Note: the PDK is modified. The flow below ran on ASAP7 with modified .lib files, in which the cells' delays, pin capacitances and power were randomly rescaled. The results are therefore not those of the original ASAP7. The other PDK files (.lef, .gds, wire RC) are unchanged.

==> config.mk <==
export PLATFORM = asap7
export DESIGN_NAME = seg_p2s_tx_flat
export DESIGN_NICKNAME = d
export VERILOG_FILES = /design/src/rtl/seg_p2s_tx_if.sv /design/src/rtl/seg_p2s_tx.sv /design/src/flat_wrapper.sv
export SDC_FILE = /design/constraint.sdc
export NUM_CORES = 1
export LEC_CHECK = 0
export ABC_AREA = 1
export BC_NLDM_LIB_FILES = /design/modified/asap7sc7p5t_AO_RVT_FF_nldm_211120.lib /design/modified/asap7sc7p5t_INVBUF_RVT_FF_nldm_220122.lib /design/modified/asap7sc7p5t_OA_RVT_FF_nldm_211120.lib /design/modified/asap7sc7p5t_SIMPLE_RVT_FF_nldm_211120.lib /design/modified/asap7sc7p5t_SEQ_RVT_FF_nldm_220123.lib
export BUFFER_PORTS_ARGS = -buffer_cell BUFx2_ASAP7_75t_R
export CORE_MARGIN = 0.5
export CORE_UTILIZATION = 60
export CORNER = BC
export DETAILED_ROUTE_END_ITERATION = 16
export PLACE_DENSITY = 0.88
export SYNTH_ARGS = -nofsm -noshare
export SYNTH_HDL_FRONTEND = slang
export SYNTH_SLANG_ARGS = --single-unit
export TNS_END_PERCENT = 100
==> constraint.sdc <==
# times in ps, capacitances in fF
create_clock -name clk -period 197 [get_ports clk]
set_input_delay 39.4 -clock clk [delete_from_list [all_inputs] [get_ports clk]]
set_output_delay 39.4 -clock clk [all_outputs]
set_load 0.5 [all_outputs]
==> src/rtl/seg_p2s_tx_if.sv <==
// Handshake and serial-link bundle for seg_p2s_tx.
// master: display-controller side (drives start/data, observes status and link).
// slave : transmitter side (consumes start/data, drives status and link).
interface seg_p2s_tx_if #(
  parameter int DATA_WIDTH = 64
);
  logic                  start;
  logic [DATA_WIDTH-1:0] data;
  logic                  busy;
  logic                  done;
  logic                  s_clk;
  logic                  s_out;
  logic                  s_load;

  modport master (
    output start, data,
    input  busy, done, s_clk, s_out, s_load
  );

  modport slave (
    input  start, data,
    output busy, done, s_clk, s_out, s_load
  );
endinterface

==> src/rtl/seg_p2s_tx.sv <==
// seg_p2s_tx: parallel-to-serial transmitter for a serial-in display shift
// register chain. Captures a DATA_WIDTH frame on start, shifts it out with a
// generated serial clock (low CLK_DIV cycles, high CLK_DIV cycles per bit),
// then raises s_load for CLK_DIV cycles and pulses done.
// Optional build macro: SEG_P2S_LSB_FIRST_EN -- transmit LSB first (shift right)
// for panels wired in reverse chain order. Timing is identical in both builds.
module seg_p2s_tx #(
  parameter int DATA_WIDTH = 64,
  parameter int CLK_DIV    = 2
) (
  input logic         clk,
  input logic         rst_n,
  seg_p2s_tx_if.slave bus
);

  localparam int BIT_W = $clog2(DATA_WIDTH);
  localparam int DIV_W = $clog2(CLK_DIV) + 1;
  localparam logic [BIT_W-1:0] BIT_LAST = BIT_W'(DATA_WIDTH - 1);
  localparam logic [DIV_W-1:0] DIV_LAST = DIV_W'(CLK_DIV - 1);

  typedef enum logic [1:0] {
    ST_IDLE  = 2'd0,
    ST_SHIFT = 2'd1,
    ST_LATCH = 2'd2
  } state_t;

  state_t                state_q,   state_d;
  logic [DATA_WIDTH-1:0] shift_q,   shift_d;
  logic [BIT_W-1:0]      bit_cnt_q, bit_cnt_d;
  logic [DIV_W-1:0]      div_cnt_q, div_cnt_d;
  logic                  busy_q,    busy_d;
  logic                  done_q,    done_d;
  logic                  s_clk_q,   s_clk_d;
  logic                  s_out_q,   s_out_d;
  logic                  s_load_q,  s_load_d;

  // Bit presented on s_out when a new frame is accepted.
  function automatic logic first_bit(input logic [DATA_WIDTH-1:0] d);
`ifdef SEG_P2S_LSB_FIRST_EN
    return d[0];
`else
    return d[DATA_WIDTH-1];
`endif
  endfunction

  // Bit presented on s_out after the shifter advances by one position.
  function automatic logic next_bit(input logic [DATA_WIDTH-1:0] s);
`ifdef SEG_P2S_LSB_FIRST_EN
    return s[1];
`else
    return s[DATA_WIDTH-2];
`endif
  endfunction

  // Advance the shifter one position toward the transmit end.
  function automatic logic [DATA_WIDTH-1:0] shift_step(input logic [DATA_WIDTH-1:0] s);
`ifdef SEG_P2S_LSB_FIRST_EN
    return {1'b0, s[DATA_WIDTH-1:1]};
`else
    return {s[DATA_WIDTH-2:0], 1'b0};
`endif
  endfunction

  // Next-state and next-output logic for the IDLE/SHIFT/LATCH sequencer.
  always_comb begin
    state_d   = state_q;
    shift_d   = shift_q;
    bit_cnt_d = bit_cnt_q;
    div_cnt_d = div_cnt_q;
    busy_d    = busy_q;
    done_d    = 1'b0;
    s_clk_d   = s_clk_q;
    s_out_d   = s_out_q;
    s_load_d  = s_load_q;
    case (state_q)
      ST_IDLE: begin
        if (bus.start) begin
          state_d   = ST_SHIFT;
          shift_d   = bus.data;
          s_out_d   = first_bit(bus.data);
          bit_cnt_d = {BIT_W{1'b0}};
          div_cnt_d = {DIV_W{1'b0}};
          busy_d    = 1'b1;
          s_clk_d   = 1'b0;
        end else begin
          busy_d = 1'b0;
        end
      end
      ST_SHIFT: begin
        if (div_cnt_q == DIV_LAST) begin
          div_cnt_d = {DIV_W{1'b0}};
          if (!s_clk_q) begin
            // End of the low phase: rising edge, receiver samples s_out.
            s_clk_d = 1'b1;
          end else if (bit_cnt_q == BIT_LAST) begin
            // Last bit clocked: park the link and raise the latch strobe.
            s_clk_d  = 1'b0;
            s_out_d  = 1'b0;
            s_load_d = 1'b1;
            state_d  = ST_LATCH;
          end else begin
            // Falling edge: present the next bit while s_clk is low.
            s_clk_d   = 1'b0;
            shift_d   = shift_step(shift_q);
            s_out_d   = next_bit(shift_q);
            bit_cnt_d = bit_cnt_q + BIT_W'(1);
          end
        end else begin
          div_cnt_d = div_cnt_q + DIV_W'(1);
        end
      end
      ST_LATCH: begin
        if (div_cnt_q == DIV_LAST) begin
          div_cnt_d = {DIV_W{1'b0}};
          s_load_d  = 1'b0;
          done_d    = 1'b1;
          busy_d    = 1'b0;
          state_d   = ST_IDLE;
        end else begin
          div_cnt_d = div_cnt_q + DIV_W'(1);
        end
      end
      default: begin
        state_d  = ST_IDLE;
        busy_d   = 1'b0;
        s_clk_d  = 1'b0;
        s_out_d  = 1'b0;
        s_load_d = 1'b0;
      end
    endcase
  end

  // State, datapath and registered outputs; reset aborts any frame at once.
  always_ff @(posedge clk or negedge rst_n) begin
    if (!rst_n) begin
      state_q   <= ST_IDLE;
      shift_q   <= {DATA_WIDTH{1'b0}};
      bit_cnt_q <= {BIT_W{1'b0}};
      div_cnt_q <= {DIV_W{1'b0}};
      busy_q    <= 1'b0;
      done_q    <= 1'b0;
      s_clk_q   <= 1'b0;
      s_out_q   <= 1'b0;
      s_load_q  <= 1'b0;
    end else begin
      state_q   <= state_d;
      shift_q   <= shift_d;
      bit_cnt_q <= bit_cnt_d;
      div_cnt_q <= div_cnt_d;
      busy_q    <= busy_d;
      done_q    <= done_d;
      s_clk_q   <= s_clk_d;
      s_out_q   <= s_out_d;
      s_load_q  <= s_load_d;
    end
  end

  assign bus.busy   = busy_q;
  assign bus.done   = done_q;
  assign bus.s_clk  = s_clk_q;
  assign bus.s_out  = s_out_q;
  assign bus.s_load = s_load_q;

endmodule
==> src/flat_wrapper.sv <==
// flat-port wrapper written by rule: the top's interface ports become plain ports
module seg_p2s_tx_flat 
#(
  parameter int DATA_WIDTH = 64,
  parameter int CLK_DIV    = 2
)
  (clk, rst_n, bus_start, bus_data, bus_busy, bus_done, bus_s_clk, bus_s_out, bus_s_load);
  seg_p2s_tx_if #(.DATA_WIDTH(DATA_WIDTH)) bus_i ();
  input logic clk;
  input logic rst_n;
  input wire logic [$bits(bus_i.start)-1:0] bus_start;
  input wire logic [$bits(bus_i.data)-1:0] bus_data;
  output wire logic [$bits(bus_i.busy)-1:0] bus_busy;
  output wire logic [$bits(bus_i.done)-1:0] bus_done;
  output wire logic [$bits(bus_i.s_clk)-1:0] bus_s_clk;
  output wire logic [$bits(bus_i.s_out)-1:0] bus_s_out;
  output wire logic [$bits(bus_i.s_load)-1:0] bus_s_load;
  assign bus_i.start = bus_start;
  assign bus_i.data = bus_data;
  assign bus_busy = bus_i.busy;
  assign bus_done = bus_i.done;
  assign bus_s_clk = bus_i.s_clk;
  assign bus_s_out = bus_i.s_out;
  assign bus_s_load = bus_i.s_load;
  seg_p2s_tx #(.DATA_WIDTH(DATA_WIDTH), .CLK_DIV(CLK_DIV)) u_core (.clk(clk), .rst_n(rst_n), .bus(bus_i));
endmodule
==> asap7_excerpts/config.mk <==
# Some lines of asap7/config.mk
# A value set with ?= is a default, which the design's own settings replace.
export DONT_USE_CELLS          = *x1p*_ASAP7* *xp*_ASAP7*
export DONT_USE_CELLS          += SDF* ICG*
export IO_PLACER_H             ?= M4
export IO_PLACER_V             ?= M5
export MIN_ROUTING_LAYER       ?= M2
export MIN_CLK_ROUTING_LAYER   ?= M4
export MAX_ROUTING_LAYER       ?= M7
==> asap7_excerpts/tech.lef <==
# Some lines of asap7/lef/asap7_tech_1x_201209.lef
LAYER M1
  TYPE ROUTING ;
  DIRECTION VERTICAL ;
  PITCH 0.036 ;
  WIDTH 0.018 ;
END M1
LAYER M2
  TYPE ROUTING ;
  DIRECTION HORIZONTAL ;
  WIDTH 0.018 ;
  PITCH 0.045 0.036 ;
END M2
LAYER M3
  TYPE ROUTING ;
  DIRECTION VERTICAL ;
  PITCH 0.036 ;
  WIDTH 0.018 ;
END M3
LAYER M4
  TYPE ROUTING ;
  DIRECTION HORIZONTAL ;
  PITCH 0.048 ;
  WIDTH 0.024 ;
END M4
LAYER M5
  TYPE ROUTING ;
  DIRECTION VERTICAL ;
  PITCH 0.048 ;
  WIDTH 0.024 ;
END M5
LAYER M6
  TYPE ROUTING ;
  DIRECTION HORIZONTAL ;
  PITCH 0.064 ;
  WIDTH 0.032 ;
END M6
LAYER M7
  TYPE ROUTING ;
  DIRECTION VERTICAL ;
  PITCH 0.064 ;
  WIDTH 0.032 ;
  TYPE ROUTING ;
  DIRECTION VERTICAL ;
END M7
# Some lines of asap7/lef/asap7sc7p5t_28_R_1x_220121a.lef
SITE asap7sc7p5t
  CLASS CORE ;
  SIZE 0.054 BY 0.270 ;
END asap7sc7p5t
==> asap7_excerpts/setRC.tcl <==
# Some lines of asap7/setRC.tcl
# kohm/um and fF/um, for estimates until the routed wires are extracted.
set_layer_rc -layer M2 -resistance 4.62311E-02 -capacitance 1.84542E-01
set_layer_rc -layer M3 -resistance 3.63251E-02 -capacitance 1.53955E-01
set_layer_rc -layer M4 -resistance 2.03083E-02 -capacitance 1.89434E-01
set_layer_rc -layer M5 -resistance 1.93005E-02 -capacitance 1.71593E-01
set_layer_rc -layer M6 -resistance 1.18619E-02 -capacitance 1.76146E-01
set_layer_rc -layer M7 -resistance 1.25311E-02 -capacitance 1.47030E-01
set_wire_rc -signal -resistance 3.23151E-02 -capacitance 1.73323E-01
set_wire_rc -clock -resistance 5.13971E-02 -capacitance 1.44549E-01
==> asap7_excerpts/modified/cells.lib <==
/* modified .lib (not the original values) */
/* An excerpt, not the whole library; the values are the modified ones that the flow read. Cells:
   for some kinds of gate, the type with the most total area after synthesis of the first run. It
   also covers part of the worst setup path after layout of the first run. Delay tables are given
   for some arcs of that path, cut to the rows and columns near its slews and loads. Where several
   tables fit an arc's edges, the slowest sets its delay; tables that set no delay on this path are
   left out. Further tables are examples, with their first few index points only. Units and nominal
   conditions, the same in each file, are given once. Other cells, attributes and tables are
   omitted. */
/* /design/modified/asap7sc7p5t_AO_RVT_FF_nldm_211120.lib (modified) */
library (asap7sc7p5t_AO_RVT_FF_nldm_211120) {
  delay_model : table_lookup;
  capacitive_load_unit (1,ff);
  leakage_power_unit : "1pW";
  time_unit : "1ps";
  voltage_unit : "1V";
  nom_voltage : 0.77;
  lu_table_template (delay_template_7x7_x1) {
    variable_1 : input_net_transition;
    variable_2 : total_output_net_capacitance;
  }
  power_lut_template (power_template_7x7_x1) {
    variable_1 : input_transition_time;
    variable_2 : total_output_net_capacitance;
  }
  cell (AOI21x1_ASAP7_75t_R) {
    area : 0.11664;
    leakage_power () {
      value : 131.692;
    }
    pin (Y) {
      direction : output;
      function : "(!A1 * !B) + (!A2 * !B)";
      timing () {
        related_pin : "A1";
        timing_sense : negative_unate;
        timing_type : combinational;
        cell_rise (delay_template_7x7_x1) {
          index_1 ("5, 10");
          index_2 ("0.36, 0.72, 1.44");
          values ( \
            "5.31164, 6.23389, 7.99109", \
            "6.14843, 7.17368, 8.96132" \
          );
        }
      }
      internal_power () {
        related_pin : "B";
        when : "(!A1 * !A2)";
        rise_power (power_template_7x7_x1) {
          index_1 ("5, 10");
          index_2 ("0.36, 0.72");
          values ( \
            "0.425488, 0.431752", \
            "0.418328, 0.421803" \
          );
        }
      }
    }
    pin (A1) {
      direction : input;
      capacitance : 1.1654;
      rise_capacitance : 1.14988;
      fall_capacitance : 1.1654;
    }
    pin (A2) {
      direction : input;
      capacitance : 1.02438;
      rise_capacitance : 1.02351;
      fall_capacitance : 1.02438;
    }
    pin (B) {
      direction : input;
      capacitance : 1.16712;
      rise_capacitance : 1.16712;
      fall_capacitance : 1.16478;
    }
  }
}
/* /design/modified/asap7sc7p5t_INVBUF_RVT_FF_nldm_220122.lib (modified) */
library (asap7sc7p5t_INVBUF_RVT_FF_nldm_211120) {
  lu_table_template (delay_template_7x7_x1) {
    variable_1 : input_net_transition;
    variable_2 : total_output_net_capacitance;
  }
  cell (BUFx10_ASAP7_75t_R) {
    area : 0.20412;
    pin (Y) {
      direction : output;
      function : "A";
      timing () {
        related_pin : "A";
        timing_sense : positive_unate;
        timing_type : combinational;
        cell_fall (delay_template_7x7_x1) {
          index_1 ("10, 20");
          index_2 ("46.08, 92.16");
          values ( \
            "24.4238, 34.0317", \
            "27.2263, 36.841" \
          );
        }
      }
    }
    pin (A) {
      direction : input;
      capacitance : 1.00155;
      rise_capacitance : 1.00036;
      fall_capacitance : 1.00155;
    }
  }
  cell (BUFx2_ASAP7_75t_R) {
    area : 0.0729;
    leakage_power () {
      value : 131.338;
    }
    pin (Y) {
      direction : output;
      function : "A";
    }
    pin (A) {
      direction : input;
      capacitance : 0.432782;
      rise_capacitance : 0.432782;
      fall_capacitance : 0.43253;
    }
  }
  cell (INVx1_ASAP7_75t_R) {
    area : 0.04374;
    leakage_power () {
      value : 49.2505;
    }
    pin (Y) {
      direction : output;
      function : "!A";
    }
    pin (A) {
      direction : input;
      capacitance : 0.533298;
      rise_capacitance : 0.533269;
      fall_capacitance : 0.533298;
    }
  }
  cell (INVx2_ASAP7_75t_R) {
    area : 0.05832;
    pin (Y) {
      direction : output;
      function : "!A";
      timing () {
        related_pin : "A";
        timing_sense : negative_unate;
        timing_type : combinational;
        cell_fall (delay_template_7x7_x1) {
          index_1 ("10, 20, 40");
          index_2 ("2.88, 5.76, 11.52");
          values ( \
            "7.54625, 10.9335, 17.5363", \
            "9.64874, 13.868, 20.5901", \
            "12.3752, 18.0089, 26.4448" \
          );
        }
      }
    }
    pin (A) {
      direction : input;
      capacitance : 1.02995;
      rise_capacitance : 1.0292;
      fall_capacitance : 1.02995;
    }
  }
}
/* /design/modified/asap7sc7p5t_OA_RVT_FF_nldm_211120.lib (modified) */
library (asap7sc7p5t_OA_RVT_FF_nldm_211120) {
  lu_table_template (delay_template_7x7_x1) {
    variable_1 : input_net_transition;
    variable_2 : total_output_net_capacitance;
  }
  cell (OA21x2_ASAP7_75t_R) {
    area : 0.10206;
    leakage_power () {
      value : 214.291;
    }
    pin (Y) {
      direction : output;
      function : "(A1 * B) + (A2 * B)";
    }
    pin (A1) {
      direction : input;
      capacitance : 0.531787;
      rise_capacitance : 0.524703;
      fall_capacitance : 0.531787;
    }
    pin (A2) {
      direction : input;
      capacitance : 0.557701;
      rise_capacitance : 0.557701;
      fall_capacitance : 0.557642;
    }
    pin (B) {
      direction : input;
      capacitance : 0.547236;
      rise_capacitance : 0.547236;
      fall_capacitance : 0.541157;
    }
  }
  cell (OAI21x1_ASAP7_75t_R) {
    area : 0.11664;
    pin (Y) {
      direction : output;
      function : "(!A1 * !A2) + (!B)";
      timing () {
        related_pin : "B";
        timing_sense : negative_unate;
        timing_type : combinational;
        when : "(!A1 * A2)";
        cell_fall (delay_template_7x7_x1) {
          index_1 ("10, 20");
          index_2 ("0.72, 1.44, 2.88");
          values ( \
            "9.34093, 11.2407, 14.7572", \
            "11.6039, 14.0867, 18.2801" \
          );
        }
      }
    }
    pin (A1) {
      direction : input;
      capacitance : 1.06572;
      rise_capacitance : 1.06572;
      fall_capacitance : 1.05343;
    }
    pin (A2) {
      direction : input;
      capacitance : 0.927871;
      rise_capacitance : 0.926745;
      fall_capacitance : 0.927871;
    }
    pin (B) {
      direction : input;
      capacitance : 1.18585;
      rise_capacitance : 1.18531;
      fall_capacitance : 1.18585;
    }
  }
}
/* /design/modified/asap7sc7p5t_SIMPLE_RVT_FF_nldm_211120.lib (modified) */
library (asap7sc7p5t_SIMPLE_RVT_FF_nldm_250407) {
  lu_table_template (delay_template_7x7) {
    variable_1 : input_net_transition;
    variable_2 : total_output_net_capacitance;
  }
  power_lut_template (power_template_7x7) {
    variable_1 : input_transition_time;
    variable_2 : total_output_net_capacitance;
  }
  cell (AND2x2_ASAP7_75t_R) {
    area : 0.08748;
    cell_leakage_power : 114.237;
    leakage_power () {
      value : 114.237;
    }
    pin (Y) {
      direction : output;
      function : "(A * B)";
      timing () {
        related_pin : "A";
        timing_sense : positive_unate;
        timing_type : combinational;
        cell_rise (delay_template_7x7) {
          index_1 ("5, 10");
          index_2 ("1.44, 2.88, 5.76");
          values ( \
            "19.3509, 22.6644, 28.3801", \
            "20.6426, 23.9529, 29.6611" \
          );
        }
      }
    }
    pin (A) {
      direction : input;
      capacitance : 0.571182;
      rise_capacitance : 0.571182;
      fall_capacitance : 0.559778;
    }
    pin (B) {
      direction : input;
      capacitance : 0.582781;
      rise_capacitance : 0.5819;
      fall_capacitance : 0.582781;
    }
  }
  cell (NAND2x2_ASAP7_75t_R) {
    area : 0.1458;
    pin (Y) {
      direction : output;
      function : "(!A) + (!B)";
      timing () {
        related_pin : "B";
        timing_sense : negative_unate;
        timing_type : combinational;
        cell_rise (delay_template_7x7) {
          index_1 ("10, 20");
          index_2 ("1.44, 2.88, 5.76");
          values ( \
            "7.84374, 9.94148, 13.911", \
            "10.0686, 12.8352, 17.2438" \
          );
        }
      }
    }
    pin (A) {
      direction : input;
      capacitance : 1.53234;
      rise_capacitance : 1.53234;
      fall_capacitance : 1.48642;
    }
    pin (B) {
      direction : input;
      capacitance : 1.62188;
      rise_capacitance : 1.6191;
      fall_capacitance : 1.62188;
    }
  }
  cell (NAND3x1_ASAP7_75t_R) {
    area : 0.16038;
    cell_leakage_power : 207.41;
    leakage_power () {
      value : 207.41;
    }
    pin (Y) {
      direction : output;
      function : "(!A) + (!B) + (!C)";
      internal_power () {
        related_pin : "C";
        rise_power (power_template_7x7) {
          index_1 ("5, 10, 20");
          index_2 ("0.72, 1.44, 2.88");
          values ( \
            "2.02982, 2.03373, 2.03598", \
            "1.99757, 2.00121, 2.01008", \
            "1.97409, 1.9776, 1.98429" \
          );
        }
      }
    }
    pin (A) {
      direction : input;
      capacitance : 1.0371;
      rise_capacitance : 1.03388;
      fall_capacitance : 1.0371;
    }
    pin (B) {
      direction : input;
      capacitance : 1.00883;
      rise_capacitance : 1.00883;
      fall_capacitance : 0.976068;
    }
    pin (C) {
      direction : input;
      capacitance : 0.973389;
      rise_capacitance : 0.973389;
      fall_capacitance : 0.937108;
    }
  }
  cell (NOR2x1_ASAP7_75t_R) {
    area : 0.08748;
    cell_leakage_power : 56.8824;
    leakage_power () {
      value : 56.8824;
    }
    pin (Y) {
      direction : output;
      function : "(!A * !B)";
      timing () {
        related_pin : "A";
        timing_sense : negative_unate;
        timing_type : combinational;
        cell_rise (delay_template_7x7) {
          index_1 ("5, 10, 20");
          index_2 ("0.72, 1.44");
          values ( \
            "8.44325, 10.794", \
            "9.95984, 12.3856", \
            "11.9137, 14.8059" \
          );
        }
      }
    }
    pin (A) {
      direction : input;
      capacitance : 0.827974;
      rise_capacitance : 0.80009;
      fall_capacitance : 0.827974;
    }
    pin (B) {
      direction : input;
      capacitance : 0.839184;
      rise_capacitance : 0.839184;
      fall_capacitance : 0.837695;
    }
  }
  cell (OR2x2_ASAP7_75t_R) {
    area : 0.08748;
    cell_leakage_power : 182.626;
    leakage_power () {
      value : 182.626;
    }
    pin (Y) {
      direction : output;
      function : "(A) + (B)";
      timing () {
        related_pin : "A";
        timing_sense : positive_unate;
        timing_type : combinational;
        cell_rise (delay_template_7x7) {
          index_1 ("5, 10");
          index_2 ("1.44, 2.88");
          values ( \
            "15.9977, 18.6357", \
            "17.7457, 20.3768" \
          );
        }
      }
    }
    pin (A) {
      direction : input;
      capacitance : 0.396142;
      rise_capacitance : 0.387443;
      fall_capacitance : 0.396142;
    }
    pin (B) {
      direction : input;
      capacitance : 0.394709;
      rise_capacitance : 0.394709;
      fall_capacitance : 0.394315;
    }
  }
  cell (TIEHIx1_ASAP7_75t_R) {
    area : 0.04374;
    cell_leakage_power : 1.3924;
    leakage_power () {
      value : 1.3924;
    }
    pin (H) {
      direction : output;
      function : "1";
    }
  }
  cell (XOR2x2_ASAP7_75t_R) {
    area : 0.16038;
    cell_leakage_power : 176.646;
    leakage_power () {
      value : 176.646;
    }
    pin (Y) {
      direction : output;
      function : "(A * !B) + (!A * B)";
      timing () {
        related_pin : "A";
        timing_sense : non_unate;
        timing_type : combinational;
        cell_rise (delay_template_7x7) {
          index_1 ("5, 10");
          index_2 ("1.44, 2.88, 5.76");
          values ( \
            "25.1139, 27.9245, 32.7092", \
            "26.7091, 29.5243, 34.3079" \
          );
        }
      }
    }
    pin (A) {
      direction : input;
      capacitance : 0.677162;
      rise_capacitance : 0.624729;
      fall_capacitance : 0.677162;
    }
    pin (B) {
      direction : input;
      capacitance : 0.735583;
      rise_capacitance : 0.735583;
      fall_capacitance : 0.731136;
    }
  }
}
/* /design/modified/asap7sc7p5t_SEQ_RVT_FF_nldm_220123.lib (modified) */
library (asap7sc7p5t_SEQ_RVT_FF_nldm_220123) {
  lu_table_template (delay_template_7x7) {
    variable_1 : input_net_transition;
    variable_2 : total_output_net_capacitance;
  }
  power_lut_template (passive_power_template_7x1) {
    variable_1 : input_transition_time;
  }
  cell (DFFASRHQNx1_ASAP7_75t_R) {
    area : 0.37908;
    leakage_power () {
      value : 425.196;
    }
    pin (QN) {
      direction : output;
      function : "IQN";
      timing () {
        related_pin : "CLK";
        timing_sense : non_unate;
        timing_type : rising_edge;
        cell_fall (delay_template_7x7) {
          index_1 ("5, 10, 20, 40");
          index_2 ("1.44, 2.88, 5.76");
          values ( \
            "40.4407, 46.7566, 56.3899", \
            "41.9779, 48.2945, 57.9249", \
            "44.7739, 51.0991, 60.73", \
            "48.9207, 55.2367, 64.8754" \
          );
        }
      }
    }
    pin (CLK) {
      direction : input;
      capacitance : 0.412585;
      rise_capacitance : 0.412585;
      fall_capacitance : 0.412426;
      internal_power () {
        when : "(!D * !RESETN * !SETN * !QN)";
        rise_power (passive_power_template_7x1) {
          index_1 ("5, 10");
          values ( \
            "0.51513, 0.507676" \
          );
        }
      }
    }
    pin (D) {
      direction : input;
      capacitance : 0.511212;
      rise_capacitance : 0.511212;
      fall_capacitance : 0.508819;
    }
    pin (RESETN) {
      direction : input;
      capacitance : 0.658385;
      rise_capacitance : 0.658385;
      fall_capacitance : 0.656248;
    }
    pin (SETN) {
      direction : input;
      capacitance : 0.954857;
      rise_capacitance : 0.95293;
      fall_capacitance : 0.954857;
    }
    ff (IQN,IQNN) {
      clear : "!SETN";
      clocked_on : "CLK";
      next_state : "!D";
      preset : "!RESETN";
    }
  }
}
Results with the modified .lib:
======== Use of the excerpt's cells after synthesis of the first run ========
cells by type
  cell                          number  total area (um^2)
  DFFASRHQNx1                   78      29.568
  NAND3x1                       70      11.227
  AOI21x1                       76      8.865
  NOR2x1                        75      6.561
  INVx1                         91      3.980
  BUFx2                         31      2.260
  XOR2x2                        2       0.321
  OA21x2                        3       0.306
  NAND2x2                       1       0.146
  INVx2                         2       0.117
  OAI21x1                       1       0.117
  AND2x2                        1       0.087
  OR2x2                         1       0.087
  TIEHIx1                       1       0.044
  types not in the excerpt (8)  165     15.251
  all cells                     598     78.936

======== Worst setup path after layout of the first run, arc by arc ========
Extracted parasitics: loads include the wires, and delays are computed at the effective capacitance, not at the whole load.
launch
  kind .................................... flip-flop to flip-flop
  clock arrival at the launching flip-flop .. 36.4 ps
arc by arc
  cell         arc      transitions  input wire delay (ps)  input slew (ps)  output load (fF)  arc delay (ps)  output arrival (ps)
  DFFASRHQNx1  CLK->QN  rise->fall   0.0                    14.4             4.12              53.6            90.0
  NAND2x2      A->Y     fall->rise   0.3                    34.3             1.90              15.9            106.2
  INVx2        A->Y     rise->fall   0.2                    16.6             4.05              10.4            116.7
  NAND2x2      B->Y     fall->rise   0.2                    14.1             3.19              11.5            128.4
  OAI21x1      B->Y     rise->fall   0.2                    14.7             2.22              14.6            143.2
  BUFx10       A->Y     fall->fall   0.2                    19.0             52.93             20.1            163.4
  NAND3x1      C->Y     fall->rise   25.1                   81.4             1.00              30.6            219.1
  NAND2x1      A->Y     rise->fall   0.1                    29.9             0.75              8.3             227.4
at the end point
  arrival time ............................ 227.5 ps
  data required time ...................... 230.5 ps
  slack ................................... 3.0 ps

Results with the modified .lib:
==> results.sh, run 1 <==
export IMPL_outcome="complete, no violations"
export IMPL_synth_top_area_cell="DFFASRHQNx1"
export IMPL_h_tree_depth=3
export IMPL_worstSetupPathType="register to register"
export IMPL_synth_seq_cells=78
export IMPL_drive_gt1_frac=0.180
export IMPL_fp_row_count=42
export IMPL_cts_root_buf="BUFx4"
export IMPL_rsz0062_at_grt="false"
export IMPL_critPathLaunchType="register"
export IMPL_gp_congestion=0.549
export IMPL_cts_sinks=78
export IMPL_dpl_cell_area_um2=89.5
export IMPL_synth_distinct_cells=22
export IMPL_final_area_um2=91.4
export IMPL_async_flop_share=1.00
export IMPL_synth_area_leaders="DFFASRHQNx1 (37%), NAND3x1 (14%), AOI21x1 (11%)"
export IMPL_grt_max_degree=50
export IMPL_drtAntennaViolNets=0
export IMPL_core_um2=129
export IMPL_drc=0
export IMPL_nNetsFinal=812
export IMPL_ys_warn_count=1
export IMPL_wl_per_cell_um=1.57
export IMPL_drt_iter0_drc=115
export IMPL_n_antenna_cell=0
export IMPL_slew_limit_headroom=0.736
export IMPL_numPortBuffers=71
export IMPL_avgSynthCellArea_um2=0.132
export IMPL_clk_pin_slew_worst_paths_ps=15
export IMPL_syn_area_um2=78.9
export IMPL_power_density_nw_per_um2=32900
export IMPL_wl_mm=1.31
export IMPL_cellLeakagePower_uw=0.0796
export IMPL_fin_crit_sh=0.985
export IMPL_r2r_cells=7
export IMPL_seq_area_frac_synth=0.375
export IMPL_finalHoldViolations=0
export IMPL_clk_path_buf_depth=2
export IMPL_layout_common_cells="INVx1 (90), NAND2x1 (81), DFFASRHQNx1 (78), TIEHIx1 (78), AOI21x1 (76)"
export IMPL_fin_crit_ps=194
export IMPL_grt_pass1_vias=5153
export IMPL_die_w_um=12.5
export IMPL_synth_top_cell_area_share=0.375
export IMPL_synth_cells=598
export IMPL_ff2ff_setup_slack_ps=3
export IMPL_worst_clock_skew_ps=2.90
export IMPL_vdd_drop_max_v=0.00954
export IMPL_maxCapViolations=0
export IMPL_finalSetupViolations=0
export IMPL_first_pass_iters=3
export IMPL_cp_data_arrival_time_ps=228
export IMPL_dpl_hpwl_um=956
export IMPL_syn_to_final_growth_pct=15.7
export IMPL_grt_overflow_total=0
export IMPL_r2r_start="u_core.state_q[0]"
export IMPL_chipHeight_um=12.5
export IMPL_hp_class="input pin to async pin"
export IMPL_rr_endpoint="u_core.shift_q[16]"
export IMPL_worstPathRequired_ps=230
export IMPL_io_pins=72
export IMPL_cts_buffers=9
export IMPL_max_freq_ghz=5.15
export IMPL_slew_violations=0
export IMPL_postCtsHoldBufs=0
export IMPL_crit_fanout=45
export IMPL_tightest_slew_ps=84.5
export IMPL_endpoint_kind="register"
export IMPL_grt_pass1_wl_mm=2.24
export IMPL_vias_per_cell=6.37
export IMPL_vias=5312
export IMPL_tns_ps=0
export IMPL_grt_usage=0.111
export IMPL_dieArea_um2=155
export IMPL_synth_ff_type="DFFASRHQNx1"
export IMPL_floorplan_initialDensity=0.611
export IMPL_cts_tree="built"
export IMPL_clk_latency_ps=37
export IMPL_layout_commonest_cell="INVx1"
[kinds of logic (layout without fill, tap and decap cells)]
group | Yosys count | in the layout | synth area share
other | 1 | 78 | 0.000554
buffers and inverters | 137 | 212 | 0.100
AO/OA/AOI/OAI | 147 | 147 | 0.194
flip-flops | 78 | 78 | 0.375
AND/OR/NAND/NOR | 233 | 233 | 0.327
XOR/XNOR | 2 | 2 | 0.00406
[per-stage QoR]
stage                     total power [uW]   util  instances  hold slack [ps]  setup slack [ps]
after floorplan                       2540      -        675             22.5              18.7
after global placement                2660  0.693        815             34.7              13.3
after detailed placement              2700  0.693        815             36.2              8.11
after CTS                             3010  0.704        831             8.72              5.13
after global routing                  3100  0.707        834             5.55              1.04
final                                 3000  0.707        834             7.63              2.97
[flip-flops by register name (all words and copies together) (netlist names)]
register,cells
u_core.bit_cnt_q,6
u_core.bus.busy,1
u_core.bus.done,1
u_core.bus.s_clk,1
u_core.bus.s_load,1
u_core.bus.s_out,1
u_core.div_cnt_q,2
u_core.shift_q,63
u_core.state_q,2
[how the worst max path moves through the flow]
| stage | start | end | cells past startpoint |
|---|---|---|---|
| after floorplan | u_core.state_q[0] | u_core.bit_cnt_q[0] | 8 |
| after global placement | u_core.state_q[0] | u_core.shift_q[39] | 9 |
| after detailed placement | u_core.state_q[0] | u_core.shift_q[22] | 8 |
| after CTS | u_core.state_q[0] | u_core.shift_q[45] | 8 |
| after global routing | u_core.state_q[0] | u_core.shift_q[29] | 8 |
| final | u_core.state_q[0] | u_core.shift_q[16] | 7 |
[where the power goes]
part           internal [uW]  switching [uW]  total [uW]  leakage, uW
clock                    134             189         323      0.00163
sequential              1190             171        1360       0.0182
combinational            732             592        1320       0.0597
total                   2050             953        3000       0.0796
[synth_stat cells, types with 3 or more instances]
library cell and count:
AO21x1 66, AOI21x1 76, BUFx2 31, BUFx3 4
BUFx4f 4, BUFx6f 5, DFFASRHQNx1 78, INVx1 91
NAND2x1 83, NAND3x1 70, NOR2x1 75, OA21x2 3
[timing repair]
item                       4_1_cts  5_1_grt
setup buffers                    0        3
resized for setup                0        4
setup endpoints to repair        0       35
[worst max-delay path, cell delays in order (launching register included)]
cell,delay [ps]
DFFASRHQNx1,54
NAND2x2,16
INVx2,10
NAND2x2,11
OAI21x1,15
BUFx10,20
NAND3x1,31
NAND2x1,8
[per-layer routing]
metal  up-vias  global-route usage  routed length, um
M1        2093                   -                  -
M2        2891               0.249                449
M3         272               0.237                717
M4          56              0.0215                103
M5           0              0.0342                 41
M6           0                   0                  0
M7           -                   0                  0
[layout make-up]
class                   count  area [um^2]
well taps                  84         2.45
inverters                  93         4.11
clock inverters             5        0.423
multi-input cells         382         41.5
repair buffers            103         8.79
fillers                   633         37.8
flip-flops and latches     78         29.6
clock buffers              11         1.06
tie cells                  78         3.41
Power figures use the tool's default switching activity.
==> inputs of run 2 (changes only) <==
CORE_UTILIZATION = 61   (was 60)
CTS_BUF_LIST = BUFx8_ASAP7_75t_R   (was not set)
PLACE_DENSITY = 0.89   (was 0.88)
Results with the modified .lib:
==> run 2 against run 1 <==
Compared with the run above:
- the run now ends with negative setup slack unresolved
- combinational power barely moved
- sequential power is essentially flat
- power up 3.5%
- cell area grew 0.34%
- core utilization rose by 2.7 points
- via count increased by 0.68%
- critical path type unchanged
- critical endpoint is now u_core.shift_q[29]
- maximum frequency down 4.3%
- global-route usage is 0.059 points higher
==> results.sh, run 2 (synthesis results as in run 1) <==
export IMPL_grtUsagem3=0.247
export IMPL_max_freq_ghz=4.93
export IMPL_core_um2=125
export IMPL_worstPathRequired_ps=214
export IMPL_clk_latency_ps=31
export IMPL_fin_crit_ps=203
export IMPL_worst_clock_skew_ps=1.57
export IMPL_die_w_um=12.4
export IMPL_finalPower_uw=3110
export IMPL_wl_mm=1.32
export IMPL_grt_overflow_total=0
export IMPL_io_pins=72
export IMPL_rsz0062_at_grt="false"
export IMPL_postCtsHoldBufs=0
export IMPL_vias_per_cell=6.44
export IMPL_vdd_drop_max_v=0.0193
export IMPL_cts_sinks=78
export IMPL_grt_busiest_layer="M3"
export IMPL_grt_util_m4=0.0203
export IMPL_cts_buffers=9
export IMPL_wl_per_cell_um=1.59
export IMPL_regMostFlops="u_core.shift_q"
export IMPL_cp_data_arrival_time_ps=220
export IMPL_utilization=0.734
export IMPL_finalSetupViolations=12
export IMPL_slew_limit_headroom=0.573
export IMPL_first_pass_iters=4
export IMPL_fin_ws_ps=-5.69
export IMPL_chipHeight_um=12.4
export IMPL_clk_path_buf_depth=2
export IMPL_finalHoldViolations=0
export IMPL_grt_usage=0.112
export IMPL_hp_class="input pin to async pin"
export IMPL_vias=5348
export IMPL_dieArea_um2=153
export IMPL_largest_reg_flops=63
export IMPL_drive_gt1_frac=0.172
export IMPL_cts_root_buf="BUFx8"
export IMPL_maxCapViolations=0
export IMPL_grt_max_degree=79
export IMPL_drt_iter0_drc=86
export IMPL_gp_congestion=0.530
export IMPL_critPathLaunchType="register"
export IMPL_outcome="finished, violations left"
export IMPL_drtAntennaViolNets=0
export IMPL_cellLeakagePower_uw=0.0799
export IMPL_violations="negative setup slack"
export IMPL_fp_row_count=41
export IMPL_slew_violations=0
export IMPL_top_regs="u_core.shift_q x63, u_core.bit_cnt_q x6"
export IMPL_layout_commonest_cell="INVx1"
export IMPL_crit_fanout=65
export IMPL_fin_crit_sh=1.03
export IMPL_grt_pass1_wl_mm=2.24
export IMPL_h_tree_depth=3
export IMPL_clk_pin_slew_worst_paths_ps=9
export IMPL_use_m2=0.243
export IMPL_dpl_hpwl_um=948
export IMPL_endpoint_kind="register"
export IMPL_worstSetupPathType="register to register"
export IMPL_floorplan_initialDensity=0.632
export IMPL_nNetsFinal=811
export IMPL_drc=0
export IMPL_grt_pass1_vias=5269
export IMPL_layout_common_cells="INVx1 (93), NAND2x1 (82), DFFASRHQNx1 (78), TIEHIx1 (78), AOI21x1 (76)"
export IMPL_power_density_nw_per_um2=33900
export IMPL_dp_slack_ps=4.67
export IMPL_syn_to_final_growth_pct=16.1
export IMPL_cts_tree="built"
export IMPL_tightest_slew_ps=136
export IMPL_numPortBuffers=71
export IMPL_n_antenna_cell=0
==> run 2: changes by cell type in the layout (fill, tap and decap cells not counted) <==
cell	before	now
NAND2x1	81	82
INVx3	1	0
INVx1	90	93
INVx4	4	0
BUFx10	1	0
BUFx8	0	11
INVx2	3	4
NAND2x2	3	2
BUFx2	73	71
BUFx4	9	0
==> run 2: timing repair <==
item	CTS	global route
endpoints found under the setup margin	0	45
resized for setup	0	1
setup buffers	0	2
==> run 2: layout make-up <==
class / instances / area (um^2)
clock buffers: 11 / 1.92
clock inverters: 4 / 0.190
fillers: 589 / 33.3
inverters: 93 / 4.11
multi-input cells: 382 / 41.5
flip-flops and latches: 78 / 29.6
well taps: 82 / 2.39
tie cells: 78 / 3.41
repair buffers: 102 / 8.59
==> run 2: final timing paths <==
kind                                startpoint                  end  slack [ps]  cells past startpoint
min reg2reg                u_core.div_cnt_q[1]  u_core.div_cnt_q[1]          36                      1
min                                      rst_n   u_core.shift_q[46]          12                      2
min in group clk                  bus_data[63]     u_core.bus.s_out          19                      3
max                          u_core.state_q[0]   u_core.shift_q[29]          -6                      8
max reg2reg                  u_core.state_q[0]   u_core.shift_q[29]          -6                      8
max in group asynchronous                rst_n   u_core.shift_q[16]         148                      2
==> run 2: critical path, stage by stage (launching register included) <==
cell	delay, ps
DFFASRHQNx1	38
BUFx3	15
INVx2	8
NAND2x2	9
BUFx6f	18
NOR2x1	23
AO21x1	16
NAND3x1	8
NAND2x1	10
==> run 2: metal layers <==
metal	part of all wire	wire, um
M7	0	0
M6	0	0
M5	0.028	37
M4	0.075	99
M3	0.55	724
M2	0.35	460
==> run 2: per-stage QoR <==
stage / area [um^2] / setup TNS [ps] / hold slack, ps / cells
finish: 91.7 / -26.9 / 11.8 / 830
global route: 91.7 / 0 / 9.80 / 830
CTS: 91.5 / 0 / 18.2 / 828
detailed placement: 89.4 / 0 / 35.7 / 813
global placement: 89.4 / 0 / 34.7 / 813
floorplan: 82.3 / 0 / 22.5 / 675
==> run 2: report_power, final <==
group	internal, uW	total (uW)	switching (uW)	leakage [uW]
Combinational	737	1330	596	0.0590
Sequential	1190	1360	171	0.0182
Clock	241	414	174	0.00265
Total	2170	3110	940	0.0799
==> inputs of run 3 (changes only) <==
GPL_TIMING_DRIVEN = 0   (was not set)
Results with the modified .lib:
==> run 3 against run 2 <==
Compared with the run above:
- critical path type unchanged
- the run now ends clean
- cell area up 1.4%
- core utilization up 1.0 points
- clock-buffer cell count up 1
- final cell count up 2.5%
- setup slack better by 9.1 ps
- critical path depth unchanged
==> results.sh, run 3 (synthesis results as in run 1) <==
export IMPL_finalSetupViolations=0
export IMPL_regMostFlops="u_core.shift_q"
export IMPL_numPortBuffers=71
export IMPL_crit_cells=8
export IMPL_core_um2=125
export IMPL_drtAntennaViolNets=0
export IMPL_grt_usage=0.120
export IMPL_drc=0
export IMPL_nNetsFinal=831
export IMPL_outcome="complete, no violations"
export IMPL_syn_to_final_growth_pct=17.7
export IMPL_dieArea_um2=153
export IMPL_cts_buffers=9
export IMPL_crit_fanout=10
export IMPL_worst_clock_skew_ps=2.00
export IMPL_top_regs="u_core.shift_q x63, u_core.bit_cnt_q x6"
export IMPL_grt_pass1_vias=5475
export IMPL_clk_latency_ps=32
export IMPL_finalHoldViolations=0
export IMPL_endpoint="u_core.shift_q[47]"
export IMPL_worstPathRequired_ps=214
export IMPL_cts_root_buf="BUFx8"
export IMPL_cts_tree="built"
export IMPL_first_pass_iters=4
export IMPL_tightest_slew_ps=223
export IMPL_r2r_start="u_core.state_q[0]"
export IMPL_largest_reg_flops=63
export IMPL_critPathMaxStageDelay_ps=47
export IMPL_crit_chain="INVx1 > NAND2x1 > INVx2 > NAND3x2 > BUFx4f > BUFx6f > NAND3x1 > NAND2x1"
export IMPL_endpoint_kind="register"
export IMPL_h_tree_depth=3
export IMPL_layout_common_cells="BUFx2 (102), INVx1 (94), NAND2x1 (82)"
export IMPL_max_freq_ghz=5.17
export IMPL_grt_max_degree=79
export IMPL_drt_iter0_drc=78
export IMPL_startpoint="u_core.state_q[0]"
export IMPL_fp_row_count=41
export IMPL_worst_path_most_repeated_cell="NAND2x1"
export IMPL_slew_limit_headroom=0.302
export IMPL_io_pins=72
export IMPL_slew_violations=0
export IMPL_cts_sinks=78
export IMPL_vdd_drop_max_v=0.0184
export IMPL_layout_commonest_cell="BUFx2"
export IMPL_floorplan_initialDensity=0.632
export IMPL_rr_endpoint="u_core.shift_q[47]"
export IMPL_maxCapViolations=0
export IMPL_clk_pin_slew_worst_paths_ps=9
export IMPL_chipHeight_um=12.4
export IMPL_clk_path_buf_depth=2
export IMPL_finalPower_uw=3150
export IMPL_wl_per_cell_um=1.72
export IMPL_gp_congestion=0.525
export IMPL_cp_data_arrival_time_ps=211
export IMPL_cellLeakagePower_uw=0.0814
export IMPL_ff2ff_setup_slack_ps=3
export IMPL_fillers=634
export IMPL_drive_gt1_frac=0.195
export IMPL_worstSetupPathType="register to register"
export IMPL_r2r_cells=8
export IMPL_worst_path_buf_inv=4
export IMPL_fin_ws_ps=3.40
export IMPL_cp_slowest_cell="DFFASRHQNx1"
export IMPL_wl_mm=1.47
export IMPL_fin_crit_sh=0.983
export IMPL_hp_class="input pin to register"
export IMPL_dpl_hpwl_mm=1.01
export IMPL_dp_slack_ps=-1.51
export IMPL_cpLargestDelayFamily="buffers and inverters"
export IMPL_vias_per_cell=6.60
export IMPL_critPathLaunchType="register"
export IMPL_die_w_um=12.4
export IMPL_hp_start="bus_data[63]"
export IMPL_grt_pass1_wl_mm=2.39
export IMPL_fin_crit_ps=194
export IMPL_vias=5618
export IMPL_n_antenna_cell=0
export IMPL_power_density_nw_per_um2=33900
export IMPL_grt_overflow_total=0
[run 3: cell count changes in the layout (fill, tap and decap cells not counted), sizes merged]
cell,change
BUF,+21
[run 3: layout make-up]
type                       count  area, um^2  area share
buffer                        44        3.83      0.0413
clock inverter                 4       0.175     0.00188
inverter                      93        4.11      0.0442
multi-input combinational    382        41.5       0.447
timing repair buffer          78        5.79      0.0623
tap                           82        2.39      0.0257
clock buffer                  12        2.10      0.0226
sequential                    78        29.6       0.318
tie                           78        3.41      0.0367
[run 3: metal layers]
| layer | wire [um] | GRT usage | vias to the layer above |
|---|---|---|---|
| M7 | 0 | 0 | - |
| M4 | 133 | 0.0200 | 63 |
| M3 | 798 | 0.260 | 371 |
| M5 | 42 | 0.0351 | 0 |
| M6 | 0 | 0 | 0 |
| M1 | - | - | 2131 |
| M2 | 492 | 0.273 | 3053 |
[run 3: where the power goes]
group | switching, uW | total (uW) | internal, uW | leakage [uW]
clock network | 176 | 437 | 261 | 0.00286
registers | 165 | 1360 | 1190 | 0.0182
logic | 615 | 1360 | 744 | 0.0603
[run 3: through the flow]
step | setup TNS (ps) | std cells | hold slack, ps | utilization | cell area, um^2
finish | 0 | 851 | 18.2 | 0.744 | 92.9
global route | -2.82 | 851 | 17.1 | 0.744 | 92.9
CTS | 0 | 844 | 17.6 | 0.738 | 92.2
detailed placement | -22.2 | 828 | 35.9 | 0.719 | 89.9
floorplan | 0 | 675 | 22.5 | - | 82.3
global placement | 0 | 828 | 34.5 | 0.719 | 89.9
[run 3: worst min path at each step]
| stage | cells after the start | slack (ps) | end |
|---|---|---|---|
| 6_report | 3 | 18 | u_core.bus.s_out |
| 5_1_grt | 3 | 17 | u_core.bus.s_out |
| 4_1_cts | 3 | 18 | u_core.bus.s_out |
| 3_5_place_dp | 1 | 36 | u_core.div_cnt_q[1] |
| 3_3_place_gp | 1 | 35 | u_core.div_cnt_q[1] |
| 2_1_floorplan | 0 | 22 | u_core.bit_cnt_q[0] |
[run 3: worst register-to-register path, stage delays in order, from the launching register on]
cell and delay [ps]:
DFFASRHQNx1 47, INVx1 13, NAND2x1 18, INVx2 16, NAND3x2 22, BUFx4f 23, BUFx6f 18, NAND3x1 12
NAND2x1 10
[run 3: timing repair]
action	CTS	global route
cloned	0	0
endpoints found under the setup margin	50	50
hold buffers	0	0
gates resized for setup	1	3
setup buffers	0	7
